--- src/rtl/vga_plot_engine_if.sv ---
// Plot/clear request inputs and framebuffer write port of the VGA plot engine.
// The master side drives requests; the slave side is the engine.
interface vga_plot_engine_if #(
    parameter int unsigned X_BITS     = 8,
    parameter int unsigned Y_BITS     = 7,
    parameter int unsigned COLOR_BITS = 3
);
    logic                  plot;
    logic                  clear_req;
    logic [15:0]           color;
    logic [15:0]           coord;
    logic [X_BITS-1:0]     fb_x;
    logic [Y_BITS-1:0]     fb_y;
    logic [COLOR_BITS-1:0] fb_color;
    logic                  fb_write;
    logic                  busy;
    logic                  done;
    logic                  range_error;
    logic                  overrun;

    modport master (
        output plot, clear_req, color, coord,
        input  fb_x, fb_y, fb_color, fb_write, busy, done, range_error, overrun
    );

    modport slave (
        input  plot, clear_req, color, coord,
        output fb_x, fb_y, fb_color, fb_write, busy, done, range_error, overrun
    );
endinterface

--- src/rtl/vga_plot_engine.sv ---
// Turns edge-triggered plot/clear requests into framebuffer pixel writes,
// with a single-deep pending buffer for plots that arrive while busy.
module vga_plot_engine #(
    parameter int unsigned           WIDTH       = 160,
    parameter int unsigned           HEIGHT      = 120,
    parameter int unsigned           X_BITS      = 8,
    parameter int unsigned           Y_BITS      = 7,
    parameter int unsigned           COLOR_BITS  = 3,
    parameter logic [COLOR_BITS-1:0] CLEAR_COLOR = '0
) (
    input logic              clock,
    input logic              resetn,
    vga_plot_engine_if.slave bus
);

    typedef enum logic [1:0] {
        S_IDLE,
        S_PLOT,
        S_ACK,
        S_CLEAR
    } state_t;

    state_t r_state;
    state_t w_next;

    logic r_plot_q;
    logic r_clear_q;
    logic w_plot_edge;
    logic w_clear_edge;

    logic [7:0]            w_new_x;
    logic [7:0]            w_new_y;
    logic [COLOR_BITS-1:0] w_new_c;
    logic                  w_unused;

    logic [X_BITS-1:0]     r_act_x;
    logic [Y_BITS-1:0]     r_act_y;
    logic [COLOR_BITS-1:0] r_act_c;

    logic [7:0]            r_pend_x;
    logic [7:0]            r_pend_y;
    logic [COLOR_BITS-1:0] r_pend_c;
    logic                  r_pend_valid;
    logic                  r_overrun;
    logic                  r_range_err;

    logic [X_BITS-1:0]     r_sx;
    logic [Y_BITS-1:0]     r_sy;
    logic                  w_sweep_last;
    logic                  w_row_last;

    logic [X_BITS-1:0]     r_hold_x;
    logic [Y_BITS-1:0]     r_hold_y;
    logic [COLOR_BITS-1:0] r_hold_c;

    logic [7:0]            w_req_x;
    logic [7:0]            w_req_y;
    logic [COLOR_BITS-1:0] w_req_c;
    logic                  w_check;
    logic                  w_in_range;
    logic                  w_pend_take;
    logic                  w_start_clear;
    logic                  w_to_pend;

    assign w_plot_edge  = bus.plot & ~r_plot_q;
    assign w_clear_edge = bus.clear_req & ~r_clear_q;

    assign w_new_x  = bus.coord[15:8];
    assign w_new_y  = bus.coord[7:0];
    assign w_new_c  = bus.color[COLOR_BITS-1:0];
    assign w_unused = ^bus.color[15:COLOR_BITS];

    assign w_row_last   = (r_sx == X_BITS'(WIDTH - 1));
    assign w_sweep_last = w_row_last && (r_sy == Y_BITS'(HEIGHT - 1));

    // A plot edge goes straight to the active latch only when IDLE can act on
    // it this cycle; a coincident clear wins and the plot waits in the buffer.
    assign w_to_pend = w_plot_edge && !((r_state == S_IDLE) && !w_clear_edge);

    always_ff @(posedge clock or negedge resetn) begin
        if (!resetn) begin
            r_plot_q  <= 1'b0;
            r_clear_q <= 1'b0;
        end else begin
            r_plot_q  <= bus.plot;
            r_clear_q <= bus.clear_req;
        end
    end

    always_ff @(posedge clock or negedge resetn) begin
        if (!resetn) begin
            r_state <= S_IDLE;
        end else begin
            r_state <= w_next;
        end
    end

    always_comb begin
        w_next        = r_state;
        w_req_x       = w_new_x;
        w_req_y       = w_new_y;
        w_req_c       = w_new_c;
        w_check       = 1'b0;
        w_pend_take   = 1'b0;
        w_start_clear = 1'b0;
        w_in_range    = (32'(w_req_x) < WIDTH) && (32'(w_req_y) < HEIGHT);
        case (r_state)
            S_IDLE: begin
                if (w_clear_edge) begin
                    w_next        = S_CLEAR;
                    w_start_clear = 1'b1;
                end else if (w_plot_edge) begin
                    w_check = 1'b1;
                end else if (r_pend_valid) begin
                    w_check     = 1'b1;
                    w_pend_take = 1'b1;
                    w_req_x     = r_pend_x;
                    w_req_y     = r_pend_y;
                    w_req_c     = r_pend_c;
                end
                w_in_range = (32'(w_req_x) < WIDTH) && (32'(w_req_y) < HEIGHT);
                if (w_check && w_in_range) begin
                    w_next = S_PLOT;
                end
            end
            S_PLOT:  w_next = S_ACK;
            S_ACK:   w_next = S_IDLE;
            S_CLEAR: begin
                if (w_sweep_last) begin
                    w_next = S_ACK;
                end
            end
            default: w_next = S_IDLE;
        endcase
    end

    always_ff @(posedge clock or negedge resetn) begin
        if (!resetn) begin
            r_act_x      <= '0;
            r_act_y      <= '0;
            r_act_c      <= '0;
            r_pend_x     <= '0;
            r_pend_y     <= '0;
            r_pend_c     <= '0;
            r_pend_valid <= 1'b0;
            r_overrun    <= 1'b0;
            r_range_err  <= 1'b0;
        end else begin
            // Truncation happens only here, after the full-width range check.
            if (w_check) begin
                r_act_x <= X_BITS'(w_req_x);
                r_act_y <= Y_BITS'(w_req_y);
                r_act_c <= w_req_c;
            end
            if (w_to_pend) begin
                r_pend_x     <= w_new_x;
                r_pend_y     <= w_new_y;
                r_pend_c     <= w_new_c;
                r_pend_valid <= 1'b1;
                if (r_pend_valid) begin
                    r_overrun <= 1'b1;
                end
            end else if (w_pend_take) begin
                r_pend_valid <= 1'b0;
            end
            r_range_err <= w_check && !w_in_range;
        end
    end

    always_ff @(posedge clock or negedge resetn) begin
        if (!resetn) begin
            r_sx     <= '0;
            r_sy     <= '0;
            r_hold_x <= '0;
            r_hold_y <= '0;
            r_hold_c <= '0;
        end else begin
            if (w_start_clear) begin
                r_sx <= '0;
                r_sy <= '0;
            end else if (r_state == S_CLEAR) begin
                if (w_row_last) begin
                    r_sx <= '0;
                    r_sy <= r_sy + 1'b1;
                end else begin
                    r_sx <= r_sx + 1'b1;
                end
            end
            if (r_state == S_PLOT) begin
                r_hold_x <= r_act_x;
                r_hold_y <= r_act_y;
                r_hold_c <= r_act_c;
            end else if (r_state == S_CLEAR) begin
                r_hold_x <= r_sx;
                r_hold_y <= r_sy;
                r_hold_c <= CLEAR_COLOR;
            end
        end
    end

    always_comb begin
        bus.fb_write = 1'b0;
        bus.fb_x     = r_hold_x;
        bus.fb_y     = r_hold_y;
        bus.fb_color = r_hold_c;
        case (r_state)
            S_PLOT: begin
                bus.fb_write = 1'b1;
                bus.fb_x     = r_act_x;
                bus.fb_y     = r_act_y;
                bus.fb_color = r_act_c;
            end
            S_CLEAR: begin
                bus.fb_write = 1'b1;
                bus.fb_x     = r_sx;
                bus.fb_y     = r_sy;
                bus.fb_color = CLEAR_COLOR;
            end
            default: ;
        endcase
    end

    assign bus.busy        = (r_state != S_IDLE);
    assign bus.done        = (r_state == S_ACK);
    assign bus.range_error = r_range_err;
    assign bus.overrun     = r_overrun;

endmodule

--- src/flat_wrapper.sv ---
// flat-port wrapper written by rule: the top's interface ports become plain ports
module vga_plot_engine_flat 
#(
    parameter int unsigned           WIDTH       = 160,
    parameter int unsigned           HEIGHT      = 120,
    parameter int unsigned           X_BITS      = 8,
    parameter int unsigned           Y_BITS      = 7,
    parameter int unsigned           COLOR_BITS  = 3,
    parameter logic [COLOR_BITS-1:0] CLEAR_COLOR = '0
)
  (clock, resetn, bus_plot, bus_clear_req, bus_color, bus_coord, bus_fb_x, bus_fb_y, bus_fb_color, bus_fb_write, bus_busy, bus_done, bus_range_error, bus_overrun);
  vga_plot_engine_if #(.X_BITS(X_BITS), .Y_BITS(Y_BITS), .COLOR_BITS(COLOR_BITS)) bus_i ();
  input logic clock;
  input logic resetn;
  input wire logic [$bits(bus_i.plot)-1:0] bus_plot;
  input wire logic [$bits(bus_i.clear_req)-1:0] bus_clear_req;
  input wire logic [$bits(bus_i.color)-1:0] bus_color;
  input wire logic [$bits(bus_i.coord)-1:0] bus_coord;
  output wire logic [$bits(bus_i.fb_x)-1:0] bus_fb_x;
  output wire logic [$bits(bus_i.fb_y)-1:0] bus_fb_y;
  output wire logic [$bits(bus_i.fb_color)-1:0] bus_fb_color;
  output wire logic [$bits(bus_i.fb_write)-1:0] bus_fb_write;
  output wire logic [$bits(bus_i.busy)-1:0] bus_busy;
  output wire logic [$bits(bus_i.done)-1:0] bus_done;
  output wire logic [$bits(bus_i.range_error)-1:0] bus_range_error;
  output wire logic [$bits(bus_i.overrun)-1:0] bus_overrun;
  assign bus_i.plot = bus_plot;
  assign bus_i.clear_req = bus_clear_req;
  assign bus_i.color = bus_color;
  assign bus_i.coord = bus_coord;
  assign bus_fb_x = bus_i.fb_x;
  assign bus_fb_y = bus_i.fb_y;
  assign bus_fb_color = bus_i.fb_color;
  assign bus_fb_write = bus_i.fb_write;
  assign bus_busy = bus_i.busy;
  assign bus_done = bus_i.done;
  assign bus_range_error = bus_i.range_error;
  assign bus_overrun = bus_i.overrun;
  vga_plot_engine #(.WIDTH(WIDTH), .HEIGHT(HEIGHT), .X_BITS(X_BITS), .Y_BITS(Y_BITS), .COLOR_BITS(COLOR_BITS), .CLEAR_COLOR(CLEAR_COLOR)) u_core (.clock(clock), .resetn(resetn), .bus(bus_i));
endmodule
--- config.mk ---
export PLATFORM = ihp-sg13g2
export DESIGN_NAME = vga_plot_engine_flat
export DESIGN_NICKNAME = d
export VERILOG_FILES = /design/src/rtl/vga_plot_engine_if.sv /design/src/rtl/vga_plot_engine.sv /design/src/flat_wrapper.sv
export SDC_FILE = /design/constraint.sdc
export NUM_CORES = 1
export LEC_CHECK = 0
export BUFFER_PORTS_ARGS = -buffer_cell sg13g2_buf_4
export CELL_PAD_IN_SITES_DETAIL_PLACEMENT = 0
export CELL_PAD_IN_SITES_GLOBAL_PLACEMENT = 1
export CORE_MARGIN = 25
export CORE_UTILIZATION = 42
export CTS_CLUSTER_SIZE = 7
export DETAILED_ROUTE_END_ITERATION = 10
export PLACE_DENSITY_LB_ADDON = 0.2
export SYNTH_ARGS = -nofsm -noshare
export SYNTH_HDL_FRONTEND = slang
export SYNTH_SLANG_ARGS = --single-unit
--- constraint.sdc ---
create_clock -name clock -period 1.4 [get_ports clock]
set_clock_uncertainty 0.2 [all_clocks]
set_input_delay 0.28 -clock clock [delete_from_list [all_inputs] [get_ports clock]]
set_output_delay 0.28 -clock clock [all_outputs]
set_load 0.02 [all_outputs]
==> Word-level counts from Yosys, hierarchy flattened <==
Index checks and enable logic that the tools add are counted.
{ "totals": {"out_inout_bits": 23, "input_bits": 36, "regBits": 77} }
{ "classes": {"muxes": 47, "bitwise_logic": 4, "eq_ne": 7, "add_sub_neg": 2, "n_reduce_logical": 20, "magnitude_cmp": 4} }
{ "op_table": {"columns": ["cell", "n"], "rows": [
  ["$mux 8", 14],
  ["$mux 7", 6],
  ["$mux 3", 6],
  ["$lt 8x7->1 const B", 2],
  ["$lt 8x8->1 const B", 2],
  ["$pmux 8 s2", 1],
  ["$mux 1", 14],
  ["$pmux 7 s2", 1],
  ["$reduce_bool 2->1", 5],
  ["$add 8x1->8 const B", 1],
  ["$eq 8x8->1 const B", 1],
  ["$pmux 2 s4", 1],
  ["$add 7x1->7 const B", 1],
  ["$eq 7x7->1 const B", 1],
  ["$logic_and 1x1->1", 7],
  ["$mux 2", 3],
  ["$pmux 3 s2", 1],
  ["$reduce_and 2->1", 3],
  ["$eq 2x2->1 const B", 2],
  ["$logic_not 1->1", 3],
  ["$ne 3x2->1 const B", 1],
  ["$and 1x1->1", 2],
  ["$eq 2x1->1 const B", 1],
  ["$logic_not 2->1", 1],
  ["3 further kinds", 4]
]} }

==> Logic depth before layout (Yosys ltp) <==
Gate-level depths: netlist of the first run.
{ "logic_depth": {"depth_word": 10, "depth_mapped": 8} }

==> Worst setup path before layout of the first run <==
Ideal clock, no wire load.
{ "synth_timing": {"kind": "register -> register", "startpoint": "register u_core.r_state[0]", "endpoint": "register u_core.r_act_x[6]", "required_time_ns": 1.078, "stages_incl_launch_ff": 8, "arrival_time_ns": 1.041, "synth_period_minus_slack_ns": 1.363, "path_slack_ns": 0.037, "path_cell_list": "dfrbpq_1 buf_8 nor2_2 and4_1 buf_8 buf_8 mux2_1 mux2_1"} }
{ "synth_via": {"elab_chain_cells": 2, "elab_cells_between_ends": 3} }
{ "synth_lines": {"columns": ["item", "line_no", "rtl"], "rows": [
  ["from (decl)", "vga_plot_engine.sv:23", "state_t r_state;"],
  ["from (signal assigned)", "vga_plot_engine.sv:94", "r_state <= w_next;"],
  ["$logic_not 2->1 *", "vga_plot_engine.sv:107", "case (r_state)"],
  ["$mux 8 or $mux 1 (tied branches)", "vga_plot_engine.sv:107", null],
  ["to (signal assigned)", "vga_plot_engine.sv:151", "r_act_x <= X_BITS'(w_req_x);"],
  ["to (decl)", "vga_plot_engine.sv:36", "logic [X_BITS-1:0] r_act_x;"]
]} }
Every way passes the cells marked *; elsewhere a longest branch is shown, timed or not.
A chain may end at the register's enable or synchronous reset.

==> Worst setup path after layout of the first run <==
{ "layout_timing": {"startpoint": "register u_core.r_state[1]", "endpoint": "register u_core.r_act_y[6]"} }
{ "layout_via": {"elab_chain_cells": 2, "elab_cells_between_ends": 3} }
{ "layout_lines": {"columns": ["item", "line_no", "rtl"], "rows": [
  ["$logic_not 2->1 *", "vga_plot_engine.sv:107", null],
  ["$mux 7 or $mux 1 (tied branches)", "vga_plot_engine.sv:107", null],
  ["to (signal assigned)", "vga_plot_engine.sv:152", "r_act_y <= Y_BITS'(w_req_y);"],
  ["to (decl)", "vga_plot_engine.sv:37", "logic [Y_BITS-1:0] r_act_y;"]
]} }
Marked as above.

==> impl_metrics.env, run 1 <==
export IMPL_grt_max_degree=17
export IMPL_cts_buffers=17
export IMPL_drive_above_1_share_pct=33.5
export IMPL_grt_pass1_wl_mm=19.9
export IMPL_ir_drop_v=0.0200
export IMPL_wl_per_cell_um=24.7
export IMPL_port_buffers=45
export IMPL_grt_usage_pct=5.50
export IMPL_slowest_delay_ps=210
export IMPL_gr_total_overflow=0
export IMPL_violations="max-fanout violations, negative setup slack"
export IMPL_setup_tns_final_ps=-4450
export IMPL_synth_top_area_share_pct=55.4
export IMPL_whs_ps=96.1
export IMPL_drtPass1Iterations=4
export IMPL_syn_area_sq_mm=0.00681
export IMPL_hold_path_class="reg2reg"
export IMPL_endpoint_kind="flip-flop"
export IMPL_path_cells="buf_2, buf_2, nor2_2, buf_1, buf_1, nand4_1, buf_2, mux2_1, mux2_1"
export IMPL_placementRows=33
export IMPL_die_height_um=177
export IMPL_fp_dieW_um=177
export IMPL_dieArea_sq_mm=0.0315
export IMPL_yosysSeqAreaShare_pct=55.4
export IMPL_clockBufferDepth=2
export IMPL_place_ws_ps=11.2
export IMPL_final_cell_mix="dfrbpq_1 (75), mux2_1 (58), buf_8 (53)"
export IMPL_p_leak_nw=481
export IMPL_worst_r2r_path_depth=9
export IMPL_grt_pass1_vias=3259
export IMPL_post_route_period_util_pct=109
export IMPL_slew_headroom_pct=88.9
export IMPL_synth_fp_nets=378
export IMPL_clock_sinks=77
export IMPL_cp_max_fo=4
export IMPL_final_hold_viol_count=0
export IMPL_areaGrowthSynthToFinish_pct=39.8
export IMPL_regToRegSetupSlack_ps=-120
export IMPL_worst_hold_path_endpoint="u_core.bus.overrun"
export IMPL_diodes=0
export IMPL_timing_rr_end="u_core.r_act_y[6]"
export IMPL_io_pins=59
export IMPL_yosysWarnings=1
export IMPL_avgSynthCellArea_sq_um=19.9
export IMPL_final_nets=539
export IMPL_start_util_pct=43.1
export IMPL_ys_flop_type="dfrbpq_1"
export IMPL_h_tree_depth=4
export IMPL_critPathKind="reg2reg"
export IMPL_vias_per_cell=5.79
export IMPL_clock_latency_ps=330
export IMPL_critPathLaunchType="flip-flop"
export IMPL_worst_endpoint_arrival_ps=1540
export IMPL_tightest_slew_ps=279
export IMPL_drc=0
export IMPL_antenna_found_initial=0
export IMPL_cts_root_buf="buf_4"
export IMPL_worst_path_max_delay_cell="dfrbpq_2"
export IMPL_status="finished with violations"
export IMPL_ys_ff_latch=77
export IMPL_synth_area_leaders="dfrbpq_1 (55%), mux2_1 (15%), a21oi_1 (6.8%)"
export IMPL_drv_fanout=1
export IMPL_cellPowerDensity_mw_per_mm2=1020
export IMPL_crit_top_cell="buf_2"
export IMPL_holdPathStages=1
export IMPL_n_tap_cell=0
export IMPL_power_mw=9.74
export IMPL_clkTransAtPathRegs_ps=30
export IMPL_setup_viol=59
export IMPL_cp_required_ps=1420
export IMPL_totalWireLength_mm=12.5
export IMPL_syn_inst=342
export IMPL_first_iter_violations=106
export IMPL_place_gp_congestion=0.488
export IMPL_nFillCells=794
export IMPL_layout_commonest_cell="dfrbpq_1"
export IMPL_yosysTopAreaCell="dfrbpq_1"
export IMPL_core_sq_mm=0.0158
export IMPL_r2r_start="u_core.r_state[1]"
export IMPL_synthDistinctLibCells=30
export IMPL_max_freq_mhz=658
export IMPL_min_period_ps=1520
export IMPL_vias=2918
export IMPL_ant_nets=0
export IMPL_maxCapViolCount=0
export IMPL_maxSlewViolCount=0
export IMPL_fin_ws_ps=-120
export IMPL_hold_start="u_core.bus.overrun"
export IMPL_cts_tree="done"
export IMPL_hpwl_mm=9.11
export IMPL_post_route_util_pct=60.3
export IMPL_rsz0062_at_grt="yes"
layout make-up:
type,instances,area [sq um],area share [%]
Clock buffer,17,392,4.12
Clock inverter,3,16.3,0.171
Inverter,9,56.2,0.591
Multi-Input combinational cell,237,2990,31.4
Sequential cell,77,3780,39.6
Timing Repair Buffer,161,2300,24.1
flip-flops by register name (all words and copies together), names as in the netlist:
| register | count |
|---|---|
| u_core.r_hold_x | 8 |
| u_core.r_act_y | 7 |
| u_core.r_hold_y | 7 |
| u_core.r_plot_q | 1 |
| u_core.r_hold_c | 3 |
| u_core.r_pend_valid | 1 |
| u_core.r_sx | 8 |
| u_core.bus.range_error | 1 |
| u_core.r_pend_y | 8 |
| u_core.r_act_c | 3 |
| u_core.r_sy | 7 |
| u_core.r_clear_q | 1 |
| u_core.bus.overrun | 1 |
| u_core.r_act_x | 8 |
| u_core.r_state | 2 |
| u_core.r_pend_x | 8 |
| u_core.r_pend_c | 3 |
worst max-delay path, delay by kind of cell, from the launching register on:
family,cells,cell delay [ps]
buffers and inverters,5,490
DFF,1,210
and+or+nand+nor,2,240
muxes,2,250
synthesized netlist by cell type (all sizes together) (4+ instances only):
cell type  count
dfrbpq        77
nor2b         22
o21ai         18
nand3          6
nand4          8
nand2b         5
nand2         10
nor3           4
buf           19
nor2          27
a21o          12
a21oi         51
inv            9
mux2          59
how the worst max path moves through the flow:
stage / endpoint / slack, ps / start / cells after the start
2_1_floorplan: u_core.r_act_x[6] / 40 / u_core.r_state[0] / 7
3_3_place_gp: u_core.r_pend_y[1] / -9 / bus_clear_req / 6
3_5_place_dp: u_core.r_pend_c[0] / 10 / bus_clear_req / 6
4_1_cts: bus_fb_color[2] / -140 / u_core.r_state[1] / 5
5_1_grt: u_core.r_act_x[7] / -200 / u_core.r_state[1] / 9
6_report: u_core.r_act_y[6] / -120 / u_core.r_state[1] / 9
kinds of logic after synthesis:
| family | after synthesis | synth area share (%) |
|---|---|---|
| AOI/OAI and AO/OA | 83 | 11.8 |
| and+or+nand+nor | 95 | 12.6 |
| muxes | 59 | 15.7 |
| DFF | 77 | 55.4 |
| buffers and inverters | 28 | 4.47 |
routing by layer:
metal	global-route usage (%)	up-vias	routed length, um
Metal1	-	1599	-
Metal2	13.3	1299	6970
Metal3	9.12	20	5410
Metal4	0	0	79
Metal5	0	-	0
metrics by stage:
stage | cell area [sq um] | cells
final | 9520 | 504
after global routing | 9520 | 504
after CTS | 9250 | 493
after detailed placement | 7740 | 432
after floorplan | 6810 | 342
after global placement | 7740 | 432
report_power, final:
| part | internal, mW | switching (mW) | total [mW] |
|---|---|---|---|
| clock | 0.866 | 0.587 | 1.45 |
| combinational | 2.28 | 1.55 | 3.83 |
| sequential | 4.15 | 0.300 | 4.45 |
| total | 7.30 | 2.44 | 9.74 |
repair_timing:
item | in CTS | in global routing
endpoints found under the hold margin | 26 | 0
gates resized for setup | 100 | 28
hold buffers | 22 | 0
pin swaps | 17 | 16
setup buffers | 19 | 12
setup endpoints to repair | 21 | 71
Power figures use the tool's default switching activity.
==> run 2: changes to the inputs <==
--- a/config.mk
+++ b/config.mk
@@ -13,6 +13,7 @@
 export CTS_CLUSTER_SIZE = 7
 export DETAILED_ROUTE_END_ITERATION = 10
 export PLACE_DENSITY_LB_ADDON = 0.2
+export SETUP_SLACK_MARGIN = 0.5
 export SYNTH_ARGS = -nofsm -noshare
 export SYNTH_HDL_FRONTEND = slang
 export SYNTH_SLANG_ARGS = --single-unit
==> impl_metrics.env, run 2 (same netlist as run 1, synthesis figures left out) <==
export IMPL_regArea_sq_mm=0.00378
export IMPL_clock_sinks=77
export IMPL_clkTransAtPathRegs_ps=40
export IMPL_path_cells="buf_8, buf_16, buf_16, nor2_2, buf_1, buf_1, buf_1, buf_1, buf_1, buf_1, buf_1, buf_1, buf_1, a21oi_2"
export IMPL_finalInstanceArea_sq_mm=0.0101
export IMPL_hold_path_class="in2async"
export IMPL_drv_fanout=1
export IMPL_nFillCells=754
export IMPL_final_hold_viol_count=0
export IMPL_vias=3045
export IMPL_p_leak_nw=457
export IMPL_n_tap_cell=0
export IMPL_violations="max-fanout violations, negative setup slack"
export IMPL_first_iter_violations=118
export IMPL_drtPass1Iterations=4
export IMPL_layout_commonest_cell="dfrbpq_1"
export IMPL_drive_above_1_share_pct=38.3
export IMPL_slew_headroom_pct=90.1
export IMPL_multiInputGateArea_sq_mm=0.00309
export IMPL_ir_drop_v=0.0139
export IMPL_ant_nets=0
export IMPL_grt_usage_pct=5.75
export IMPL_grt_pass1_wl_mm=20.5
export IMPL_slowest_delay_ps=210
export IMPL_cp_required_ps=1420
export IMPL_dieArea_sq_mm=0.0315
export IMPL_die_height_um=177
export IMPL_vias_per_cell=5.71
export IMPL_diodes=0
export IMPL_critPathKind="reg2reg"
export IMPL_maxSlewViolCount=0
export IMPL_worst_path_max_delay_cell="dfrbpq_2"
export IMPL_gr_total_overflow=0
export IMPL_fin_ws_ps=-132
export IMPL_worst_r2r_path_depth=14
export IMPL_crit_buf_inv=12
export IMPL_dpl_cell_area_sq_mm=0.00798
export IMPL_hpwl_mm=9.31
export IMPL_core_sq_mm=0.0158
export IMPL_h_tree_depth=4
export IMPL_min_period_ps=1530
export IMPL_fp_dieW_um=177
export IMPL_cts_tree="done"
export IMPL_critPathLaunchType="flip-flop"
export IMPL_post_route_period_util_pct=109
export IMPL_worst_endpoint_arrival_ps=1550
export IMPL_grt_pass1_vias=3205
export IMPL_port_buffers=45
export IMPL_drc=0
export IMPL_whs_ps=43.6
export IMPL_rsz0062_at_grt="yes"
export IMPL_endpoint_kind="flip-flop"
export IMPL_place_gp_congestion=0.482
export IMPL_status="finished with violations"
export IMPL_final_nets=557
export IMPL_cellPowerDensity_mw_per_mm2=1020
export IMPL_power_mw=10.3
export IMPL_setup_viol=29
export IMPL_max_freq_mhz=653
export IMPL_start_util_pct=43.1
export IMPL_grt_max_degree=17
export IMPL_placementRows=33
export IMPL_maxCapViolCount=0
export IMPL_clock_latency_ps=330
export IMPL_cts_buffers=17
export IMPL_cp_max_fo=6
export IMPL_antenna_found_initial=0
export IMPL_crit_top_cell="buf_1"
export IMPL_cts_root_buf="buf_4"
export IMPL_tightest_slew_ps=248
export IMPL_totalWireLength_mm=13.4
export IMPL_wl_per_cell_um=25.1
export IMPL_final_cell_mix="dfrbpq_1 (72), buf_1 (68), mux2_1 (58)"
export IMPL_critPathTopFamily="buffers and inverters"
export IMPL_io_pins=59
export IMPL_clockBufferDepth=2
export IMPL_areaGrowthSynthToFinish_pct=48.8
export IMPL_crit_cells=14
[run 2: cell types whose count changed in the layout (fill, tap and decap cells not counted), moves of 4 or more]
cell and change:
buf_1 +20, buf_2 +7, buf_4 -4, a21oi_1 -9, buf_8 -4, nor2_1 -10
nor2_2 +10, a21oi_2 +9, buf_16 +10
[run 2: per-stage QoR]
stage | cells | setup slack, ps | setup TNS [ps] | utilization [%]
6_report | 533 | -132 | -2000 | 64.2
5_1_grt | 533 | -183 | -4410 | 64.2
4_1_cts | 503 | -120 | -2010 | 61.3
3_5_place_dp | 432 | 47.8 | 0 | 50.5
3_3_place_gp | 432 | 47.0 | 0 | 50.5
2_1_floorplan | 342 | 101 | 0 | -
[run 2: cell type report]
| class | count | area share (%) |
|---|---|---|
| Clock buffer | 28 | 4.65 |
| Clock inverter | 3 | 0.161 |
| Inverter | 9 | 0.555 |
| Multi-Input combinational cell | 237 | 30.5 |
| Sequential cell | 77 | 37.3 |
| Timing Repair Buffer | 179 | 26.9 |
[run 2: repair_timing]
action	CTS	global route
hold buffers	22	0
gates cloned	0	0
hold endpoints to repair	23	0
resized for setup	103	38
pin swaps	13	17
endpoints found under the setup margin	97	96
setup buffers	18	30
[run 2: worst register-to-register path, delay by kind of cell (launching register included)]
| family | cells | stage delay (ps) |
|---|---|---|
| and+or+nand+nor | 1 | 80 |
| buffers and inverters | 12 | 880 |
| DFF | 1 | 210 |
| AOI/OAI and AO/OA | 1 | 30 |
[run 2: final timing paths]
check                           slack (ps)                  to          startpoint
worst max-delay path                  -130  u_core.r_hold_x[0]   u_core.r_state[0]
min in group clock                      40   u_core.r_act_y[2]        bus_coord[2]
max in group asynchronous              590   u_core.r_act_c[0]              resetn
worst max register to register        -130  u_core.r_hold_x[0]   u_core.r_state[0]
worst min-delay path                    40  u_core.r_pend_x[4]              resetn
worst min register to register         100  u_core.r_hold_x[4]  u_core.r_hold_x[4]
[run 2: routing by layer]
| layer | GRT usage [%] | wire (um) | part of all wire, % | up-vias |
|---|---|---|---|---|
| Metal4 | 0 | 250 | 1.9 | 0 |
| Metal1 | - | - | - | 1650 |
| Metal2 | 14.6 | 7510 | 56 | 1344 |
| Metal5 | 0 | 0 | 0 | - |
| Metal3 | 9.05 | 5620 | 42 | 51 |
[run 2: where the power goes]
part / internal (mW) / switching (mW)
combinational: 2.62 / 1.67
sequential: 4.16 / 0.331
clock: 0.955 / 0.610
==> run 3: changes to the inputs <==
--- a/config.mk
+++ b/config.mk
@@ -12,6 +12,7 @@
 export CORE_UTILIZATION = 42
 export CTS_CLUSTER_SIZE = 7
 export DETAILED_ROUTE_END_ITERATION = 10
+export MAX_ROUTING_LAYER = Metal4
 export PLACE_DENSITY_LB_ADDON = 0.2
 export SETUP_SLACK_MARGIN = 0.5
 export SYNTH_ARGS = -nofsm -noshare
==> impl_metrics.env, run 3 (same netlist as run 1, synthesis figures left out) <==
export IMPL_totalWireLength_mm=13.5
export IMPL_status="finished with violations"
export IMPL_hold_path_class="in2async"
export IMPL_wl_metal2_mm=7.60
export IMPL_worst_r2r_path_depth=14
export IMPL_port_buffers=45
export IMPL_vias=3081
export IMPL_fp_dieW_um=177
export IMPL_grt_pass1_vias=3230
export IMPL_wl_per_cell_um=25.3
export IMPL_fin_ws_ps=-135
export IMPL_die_height_um=177
export IMPL_whs_ps=43.2
export IMPL_max_freq_mhz=651
export IMPL_clock_sinks=77
export IMPL_antenna_found_initial=0
export IMPL_maxSlewViolCount=0
export IMPL_vias_per_cell=5.78
export IMPL_cts_root_buf="buf_4"
export IMPL_route_metal3_wl_mm=5.65
export IMPL_h_tree_depth=4
export IMPL_drv_fanout=1
export IMPL_min_period_ps=1540
export IMPL_drc=0
export IMPL_route_metal4_wl_um=238
export IMPL_cellPowerDensity_mw_per_mm2=1020
export IMPL_slew_headroom_pct=90.1
export IMPL_cts_tree="done"
export IMPL_core_sq_mm=0.0158
export IMPL_violations="max-fanout violations, negative setup slack"
export IMPL_final_nets=557
export IMPL_ir_drop_v=0.0140
export IMPL_p_leak_nw=456
export IMPL_io_pins=59
export IMPL_first_iter_violations=115
export IMPL_dpl_cell_area_sq_mm=0.00798
export IMPL_start_util_pct=43.1
export IMPL_drtPass1Iterations=4
export IMPL_nFillCells=757
export IMPL_setup_tns_final_ps=-1960
export IMPL_areaGrowthSynthToFinish_pct=49.4
export IMPL_clock_latency_ps=330
export IMPL_placementRows=33
export IMPL_critPathKind="reg2reg"
export IMPL_clockBufferDepth=2
export IMPL_final_hold_viol_count=0
export IMPL_setup_viol=28
export IMPL_tightest_slew_ps=249
export IMPL_place_ws_ps=47.8
export IMPL_post_route_period_util_pct=110
export IMPL_dieArea_sq_mm=0.0315
export IMPL_n_tap_cell=0
export IMPL_layout_commonest_cell="dfrbpq_1"
export IMPL_drive_above_1_share_pct=38.1
export IMPL_endpoint_kind="flip-flop"
export IMPL_ant_nets=0
export IMPL_grt_usage_pct=7.95
export IMPL_cp_required_ps=1420
export IMPL_cts_buffers=17
export IMPL_worst_endpoint_arrival_ps=1550
export IMPL_finalInstanceArea_sq_mm=0.0102
export IMPL_maxCapViolCount=0
export IMPL_cp_max_fo=6
export IMPL_place_gp_congestion=0.594
export IMPL_clkTransAtPathRegs_ps=40
export IMPL_power_mw=10.4
export IMPL_critPathLaunchType="flip-flop"
export IMPL_rsz0062_at_grt="yes"
export IMPL_diodes=0
export IMPL_hpwl_mm=9.31
export IMPL_gr_total_overflow=0
export IMPL_grt_max_degree=17
export IMPL_regToRegSetupSlack_ps=-140
export IMPL_final_cell_mix="dfrbpq_1 (72), buf_1 (65), mux2_1 (58)"
export IMPL_grt_pass1_wl_mm=20.5
run 3: repair_timing:
action | CTS | global route
pin swaps | 13 | 15
hold buffers | 22 | 0
endpoints found under the hold margin | 23 | 0
setup endpoints to repair | 97 | 96
gates resized for setup | 103 | 41
setup buffers | 18 | 30
run 3: worst paths after layout:
check,start,to
setup / recovery,u_core.r_state[0],u_core.r_hold_x[0]
hold / removal,resetn,u_core.r_pend_x[4]
setup reg to reg,u_core.r_state[0],u_core.r_hold_x[0]
hold reg to reg,u_core.r_hold_y[5],u_core.r_hold_y[5]
max in group asynchronous,resetn,u_core.r_act_c[0]
min in group clock,bus_coord[10],u_core.r_act_x[2]
run 3: layout make-up:
cell class                 instances  area [sq um]  area share (%)
multi-input combinational        237          3070            30.2
timing repair buffer             179          2780            27.3
sequential                        77          3780            37.2
inverter                           9          56.2           0.553
clock inverter                     3          16.3           0.160
clock buffer                      28           472            4.64
run 3: report_power, final:
| group | switching (mW) | internal [mW] |
|---|---|---|
| Clock | 0.612 | 0.955 |
| Combinational | 1.68 | 2.66 |
| Sequential | 0.332 | 4.16 |
run 3: metrics by stage:
step                util [%]  instances
floorplan                  -        342
global placement        50.5        432
detailed placement      50.5        432
CTS                     61.3        503
global route            64.4        533
finish                  64.4        533
run 3: layer usage:
layer / part of all wire (%) / GRT usage [%] / up-vias
Metal5: 0 / - / -
Metal2: 56 / 14.5 / 1372
Metal4: 1.8 / 0 / 0
Metal3: 42 / 9.06 / 53
Metal1: - / - / 1656
run 3: worst max-delay path, stage by stage (launching register included):
cell and delay (ps):
dfrbpq_2 220, buf_8 110, buf_16 80, buf_16 70, nor2_2 80, buf_1 90
buf_1 70, buf_1 70, buf_1 70, buf_1 60, buf_1 60, buf_1 60
buf_1 60, buf_1 70, a21oi_2 30
